[config.mk]
export PLATFORM = ihp-sg13g2
export DESIGN_NAME = l2c_sram_seq
export DESIGN_NICKNAME = d
export VERILOG_FILES = /design/src/rtl/l2c_pkg.sv /design/src/rtl/l2c_rd_fifo.sv /design/src/rtl/l2c_sram_seq.sv
export SDC_FILE = /design/constraint.sdc
export NUM_CORES = 1
export LEC_CHECK = 0
export ABC_AREA = 1
export BUFFER_PORTS_ARGS = -buffer_cell sg13g2_buf_1
export CAP_MARGIN = 40
export CORE_ASPECT_RATIO = 0.8
export CORE_UTILIZATION = 45
export CTS_BUF_LIST = sg13g2_buf_4 sg13g2_buf_8
export CTS_CLUSTER_DIAMETER = 80
export CTS_CLUSTER_SIZE = 4
export DETAILED_ROUTE_END_ITERATION = 6
export HOLD_SLACK_MARGIN = 0.08
export PLACE_DENSITY = 0.75
export SLEW_MARGIN = 30
export SYNTH_ARGS = -nofsm -noshare
export SYNTH_HDL_FRONTEND = slang
export SYNTH_SLANG_ARGS = --single-unit
[constraint.sdc]
create_clock -name Clk -period 1.5 [get_ports Clk]
set_input_delay 0.3 -clock Clk [delete_from_list [all_inputs] [get_ports Clk]]
set_output_delay 0.3 -clock Clk [all_outputs]
set_load 0.005 [all_outputs]
[src/rtl/l2c_pkg.sv]
// Shared defaults, lowest-set-bit selector and read-tracking entry layout
// for the L2 SRAM access sequencer.
package l2c_pkg;

    localparam int unsigned NCH_DEF      = 6;
    localparam int unsigned AW_DEF       = 18;
    localparam int unsigned LW_DEF       = 4;
    localparam int unsigned RQ_DEPTH_DEF = 4;
    localparam int unsigned CW_DEF       = $clog2(NCH_DEF);

    // One outstanding read burst: owning channel and length minus one
    typedef struct packed {
        logic [CW_DEF-1:0] ch;
        logic [LW_DEF-1:0] len;
    } rd_entry_t;

    // Index of the lowest set bit; 0 when no bit is set
    function automatic logic [4:0] lowest_set(input logic [31:0] v);
        lowest_set = 5'd0;
        for (int i = 31; i >= 0; i--) begin
            if (v[i]) lowest_set = 5'(i);
        end
    endfunction

endpackage

[src/rtl/l2c_rd_fifo.sv]
// Synchronous FIFO tracking outstanding read bursts; a push and a pop in
// the same cycle are both honoured.
module l2c_rd_fifo #(
    parameter int unsigned W     = 7,
    parameter int unsigned DEPTH = 4
) (
    input  logic         Clk,
    input  logic         Reset,
    input  logic         i_push,
    input  logic [W-1:0] i_data,
    input  logic         i_pop,
    output logic [W-1:0] o_data,
    output logic         o_full,
    output logic         o_empty
);

    localparam int unsigned PW = $clog2(DEPTH);

    logic [W-1:0] mem_q [DEPTH];
    logic [PW:0]  wr_q, wr_d;
    logic [PW:0]  rd_q, rd_d;
    logic         do_push;
    logic         do_pop;

    // Extra pointer bit distinguishes full from empty
    assign o_empty = (wr_q == rd_q);
    assign o_full  = (wr_q[PW] != rd_q[PW]) && (wr_q[PW-1:0] == rd_q[PW-1:0]);
    assign o_data  = mem_q[rd_q[PW-1:0]];

    always_comb begin
        do_pop  = i_pop & ~o_empty;
        do_push = i_push & (~o_full | do_pop);
        wr_d    = wr_q;
        rd_d    = rd_q;
        if (do_push) wr_d = wr_q + (PW+1)'(1);
        if (do_pop)  rd_d = rd_q + (PW+1)'(1);
    end

    always_ff @(posedge Clk) begin
        if (Reset) begin
            wr_q <= '0;
            rd_q <= '0;
        end else begin
            wr_q <= wr_d;
            rd_q <= rd_d;
        end
    end

    always_ff @(posedge Clk) begin
        if (do_push) mem_q[wr_q[PW-1:0]] <= i_data;
    end

endmodule

[src/rtl/l2c_sram_seq.sv]
// L2 SRAM access sequencer: turns one-hot channel selections into wrapping
// word bursts on the SRAM controller and reports per-channel start/end.
module l2c_sram_seq
    import l2c_pkg::*;
#(
    parameter int unsigned NCH      = NCH_DEF,
    parameter int unsigned AW       = AW_DEF,
    parameter int unsigned LW       = LW_DEF,
    parameter int unsigned RQ_DEPTH = RQ_DEPTH_DEF
) (
    input  logic              Clk,
    input  logic              Reset,
    input  logic [NCH-1:0]    i_sel,
    input  logic              i_sel_valid,
    output logic              o_sel_stall,
    input  logic [NCH*AW-1:0] i_req_adr,
    input  logic [NCH-1:0]    i_req_we,
    input  logic [NCH*4-1:0]  i_req_be,
    input  logic [NCH*LW-1:0] i_req_len,
    output logic [NCH-1:0]    o_start,
    output logic [NCH-1:0]    o_end,
    output logic [AW-1:0]     o_sctl_req_adr,
    output logic              o_sctl_req_we,
    output logic [3:0]        o_sctl_req_be,
    output logic              o_sctl_req_valid,
    input  logic              i_sctl_req_stall,
    input  logic              i_sctl_resp_valid,
    output logic              o_resp_err
);

    localparam int unsigned CW = (NCH > 1) ? $clog2(NCH) : 1;
    localparam int unsigned BW = AW - LW - 2;
    localparam int unsigned EW = CW + LW;

    typedef enum logic {ST_IDLE, ST_ISSUE} state_e;

    typedef struct packed {
        logic [CW-1:0] ch;
        logic [LW-1:0] len;
    } rd_ent_t;

    state_e        state_q, state_d;
    logic [CW-1:0] ch_q, ch_d;
    logic [BW-1:0] base_q, base_d;
    logic [LW-1:0] off_q, off_d;
    logic [LW-1:0] rem_q, rem_d;
    logic [LW-1:0] cnt_q, cnt_d;
    logic          we_q, we_d;
    logic [3:0]    be_q, be_d;
    logic          valid_q, valid_d;
    logic          err_q, err_d;

    logic [CW-1:0] sel_idx;
    logic [AW-3:0] sel_wadr;
    logic          sel_we;
    logic [3:0]    sel_be;
    logic [LW-1:0] sel_len;

    logic          consume, last_beat, can_take, accept, push, pop, resp_hit;
    rd_ent_t       push_ent, head;
    logic [EW-1:0] head_raw;
    logic          fifo_full, fifo_empty;
    logic [NCH-1:0] start_c, end_c;

    // Selected channel's request fields (word address only)
    assign sel_idx  = CW'(lowest_set(32'(i_sel)));
    assign sel_wadr = i_req_adr[sel_idx*AW + 2 +: AW-2];
    assign sel_we   = i_req_we[sel_idx];
    assign sel_be   = i_req_be[sel_idx*4 +: 4];
    assign sel_len  = i_req_len[sel_idx*LW +: LW];

    assign head     = rd_ent_t'(head_raw);
    assign push_ent = '{ch: sel_idx, len: sel_len};

    always_comb begin
        consume   = valid_q & ~i_sctl_req_stall;
        last_beat = consume & (rem_q == '0);
        can_take  = ((state_q == ST_IDLE) | last_beat) & (sel_we | ~fifo_full);
        accept    = i_sel_valid & can_take;
        push      = accept & ~sel_we;
        resp_hit  = i_sctl_resp_valid & ~fifo_empty;
        pop       = resp_hit & (cnt_q == head.len);
    end

    // Issue FSM and beat sequencing
    always_comb begin
        state_d = state_q;
        ch_d    = ch_q;
        base_d  = base_q;
        off_d   = off_q;
        rem_d   = rem_q;
        we_d    = we_q;
        be_d    = be_q;
        valid_d = valid_q;
        if (accept) begin
            state_d = ST_ISSUE;
            valid_d = 1'b1;
            ch_d    = sel_idx;
            base_d  = sel_wadr[AW-3:LW];
            off_d   = sel_wadr[LW-1:0];
            rem_d   = sel_len;
            we_d    = sel_we;
            be_d    = sel_we ? sel_be : 4'hF;
        end else if (last_beat) begin
            state_d = ST_IDLE;
            valid_d = 1'b0;
        end else if (consume) begin
            off_d = off_q + LW'(1);
            rem_d = rem_q - LW'(1);
        end
    end

    // Read response tracking and error flag
    always_comb begin
        cnt_d = cnt_q;
        if (resp_hit) cnt_d = pop ? '0 : cnt_q + LW'(1);
        err_d = err_q | (i_sctl_resp_valid & fifo_empty);
    end

    // Start/end pulses from write issue and read returns
    always_comb begin
        start_c = '0;
        end_c   = '0;
        if (accept & sel_we)        start_c = start_c | (NCH'(1) << sel_idx);
        if (last_beat & we_q)       end_c   = end_c | (NCH'(1) << ch_q);
        if (resp_hit & (cnt_q == '0)) start_c = start_c | (NCH'(1) << head.ch);
        if (pop)                    end_c   = end_c | (NCH'(1) << head.ch);
    end

    always_ff @(posedge Clk) begin
        if (Reset) begin
            state_q <= ST_IDLE;
            ch_q    <= '0;
            base_q  <= '0;
            off_q   <= '0;
            rem_q   <= '0;
            cnt_q   <= '0;
            we_q    <= 1'b0;
            be_q    <= 4'h0;
            valid_q <= 1'b0;
            err_q   <= 1'b0;
        end else begin
            state_q <= state_d;
            ch_q    <= ch_d;
            base_q  <= base_d;
            off_q   <= off_d;
            rem_q   <= rem_d;
            cnt_q   <= cnt_d;
            we_q    <= we_d;
            be_q    <= be_d;
            valid_q <= valid_d;
            err_q   <= err_d;
        end
    end

    l2c_rd_fifo #(
        .W     (EW),
        .DEPTH (RQ_DEPTH)
    ) u_rd_fifo (
        .Clk     (Clk),
        .Reset   (Reset),
        .i_push  (push),
        .i_data  (push_ent),
        .i_pop   (pop),
        .o_data  (head_raw),
        .o_full  (fifo_full),
        .o_empty (fifo_empty)
    );

    assign o_sel_stall      = ~can_take;
    assign o_start          = Reset ? '0 : start_c;
    assign o_end            = Reset ? '0 : end_c;
    assign o_sctl_req_adr   = {base_q, off_q, 2'b00};
    assign o_sctl_req_we    = we_q;
    assign o_sctl_req_be    = be_q;
    assign o_sctl_req_valid = valid_q;
    assign o_resp_err       = err_q;

endmodule

==> metrics.txt <==
Max-cap violations=0; CTS clk-pin slew, worst paths=0.03 ns; Peak supply drop=16170 uV; Layout area overhead=51.36%; Fin. Hold Viols=0; Slew @ Worst Pin=0.2564 ns; Final setup viols=66; status=finished, violations left; filler instances=~940; vias in the first global route=6208; layout net count=around 1300; Psw=around 1.3 mW; critical-path cell list=buf_16, inv_8, nand2_2, nand2_2, nand2_2, nand2_2, nand2_2, buf_1, nand3_1, nand3_1, nand2_2, nand2_2, nand3_1, inv_2, buf_8, a22oi_1, nor2_1, buf_2; post-route cell area=13140 um^2; DRT iter0 DRCs=392; largest net degree at the start of global routing=17; post-route ant nets=0; Avg Vias per Cell=around 5.6; DR vias=6071; RSZ-0062 raised after global routing=yes; share of power burned in registers=52.5%; Crit-path slowest cell=nand3_1; Hold WC Path Type=input pin to flip-flop; Num Clock Sinks=70; leakage power=436.0 nW; fmax=554.8 MHz; Post-DP HPWL=21450 um; Final min period=1.802 ns; Final GP Congestion=0.6118; CP startpoint kind=input pin; input/output buffers=between 150 and 200; Detailed Route WL=27360 um; CTS buffer count=17; Final WS setup=-0.3023 ns; max-fanout violation count=1; Initial Util=46.30%; I/O Pins=211; # diodes=0; Yosys cell types=31; n_taps=0; slowest stage delay, CP=0.13 ns; DP Area=11590 um^2; Slew Limit Fails=0; crit share post-route=120.2%; Seq cells post-synth=70; Cells after Synth=670; failing checks=max-fanout violations, negative setup slack; Die Ht=159.3 um; combinational power share=a little under a quarter; initial antenna violation count=0; Seq/Total Area, Yosys=between 30% and 40%; Die Area=30310 um^2; Cell Area, Synth=8684 um^2; CP max FO=5; Sw Share=23.55%; WL per Instance=roughly 25 um; Top Family by Delay on Critical Path=simple AND/OR/NAND/NOR gates; Sum Neg Setup Slack=-7.073 ns; CP Buf/Inv Count=6; die extent in x=190.3 um; global-route wire length before repair=40200 um; # DRC=0; arrival time at the worst endpoint=1.50 ns; Fin Clk Skew=0.007955 ns; grt total ovfl=0; synthesized area per cell=between 10 and 15 um^2; H-tree levels=4; CP most frequent cell=nand2_2; TritonCTS clock tree=built; worst path required time=1.20 ns; site row count=32; share of cells above drive strength 1=18.86%; leading cell type in the layout, fill and taps excluded=buf_1; Worst slew margin=89.77%; CTS max path bufs=2; kind of critical path=input pin to output pin; # hold bufs at CTS=0; core area=18750 um^2; clock group share of total power=between 20% and 30%; Critical Path End Type=output pin; internal power=4.285 mW; most frequent cells in the layout=297 x buf_1, 103 x nand2_1, 70 x tiehi, 66 x dfrbpq_1, 59 x o21ai_1; drt pass-1 iters=4; Tot GR Track Use=11.60%; yosys warns=1; Pwr Density=426.5 nW/um^2; clock latency on the worst-skew pair=roughly 0.23 ns; clk root buf=buf_8
cell usage after synthesis (all sizes together):
cell type	count	area, um^2
a21o	17	215.9
a21oi	59	535.2
a221oi	5	72.58
a22oi	42	455.6
and3	2	25.40
buf	47	401.0
dfrbpq	70	3429
inv	50	279.4
mux2	2	36.29
nand2	138	1034
nand2b	7	68.95
nand3	48	435.5
nand4	11	119.8
nor2	54	399.2
nor2b	25	230.4
nor3	13	117.9
nor4	3	43.55
o21ai	59	535.2
tiehi	1	7.258
tielo	1	7.258
xnor2	13	188.7
xor2	3	43.55
metrics by stage:
step / utilization (%) / hold slack (ns) / total power, mW / setup WS (ns) / cells
floorplan: - / 0.2644 / 3.527 / -0.04686 / 740
global placement: 61.80 / 0.2732 / 3.934 / -0.3309 / 1020
detailed placement: 61.80 / 0.2779 / 3.964 / -0.3819 / 1020
CTS: 67.52 / 0.2132 / 5.468 / -0.2311 / 1096
global route: 70.09 / 0.2185 / 5.858 / -0.4155 / 1092
finish: 70.09 / 0.2446 / 5.606 / -0.3023 / 1092
sequential cells by signal, summed over array words and instances (netlist names), 3 cells and up, named ones only:
name / cells
rem_q: 4
u_rd_fifo.rd_q: 3
off_q: 4
u_rd_fifo.mem_q: 28
cnt_q: 4
base_q: 12
u_rd_fifo.wr_q: 3
ch_q: 3
o_sctl_req_be: 4
layer usage:
layer   wire (um)  vias to the layer above  track usage (%)
Metal5         70                        -                0
Metal4       1377                        6           0.1455
Metal3      12730                      220            20.14
Metal2      13190                     2754            26.69
Metal1          -                     3091                -
worst reg2reg max path, stage by stage, from the launching register on:
cell and delay [ns]:
dfrbpq_1 0.18, nor3_1 0.10, inv_1 0.09, nor2_2 0.11, a21oi_2 0.12, inv_2 0.05, nand3_1 0.14, buf_1 0.11
buf_2 0.08, buf_8 0.07, buf_1 0.06, buf_1 0.06, buf_1 0.07, buf_1 0.07, buf_2 0.07, buf_1 0.06
buf_2 0.08, a21oi_2 0.06
final cells by class:
type	count	area (um^2)	area share (%)
clock buffers	17	401.0	3.051
clock inverters	10	54.43	0.4141
inverters	50	328.4	2.499
multi-input cells	501	4917	37.41
flip-flops and latches	70	3436	26.15
tie cells	72	522.5	3.976
repair buffers	372	3484	26.50
path summary, 6_finish.rpt:
kind | cells past startpoint | from | endpoint | slack, ns
min | 2 | Reset | o_sctl_req_we | 0.24
max reg2reg | 17 | rem_q[1] | o_sctl_req_we | -0.21
min reg2reg | 2 | o_resp_err | o_resp_err | 0.28
max | 18 | i_sel[4] | o_start[4] | -0.30
cells by family after synthesis:
family                    share of synthesized area, %
DFF                                              39.50
other                                           0.1672
xor gates and xnor gates                         2.675
buffers and inverters                            7.837
muxes                                           0.4180
AOI/OAI and AO/OA                                20.90
and+or+nand+nor                                  28.51
what timing repair did:
action | in CTS | in global routing
gates resized for setup | 71 | 71
setup buffers | 69 | 13
pin swaps | 23 | 31
setup endpoints to repair | 72 | 79
power by group through the flow:
| stage | Clock [mW] | Combinational (mW) | Sequential, mW |
|---|---|---|---|
| 6_report | 1.40 | 1.26 | 2.94 |
| 5_1_grt | 1.51 | 1.39 | 2.96 |
| 4_1_cts | 1.41 | 1.12 | 2.94 |
| 3_5_place_dp | 0 | 1.01 | 2.96 |
| 3_3_place_gp | 0 | 0.983 | 2.95 |
| 2_1_floorplan | 0 | 0.596 | 2.93 |
(Power assumes the default switching activity.)
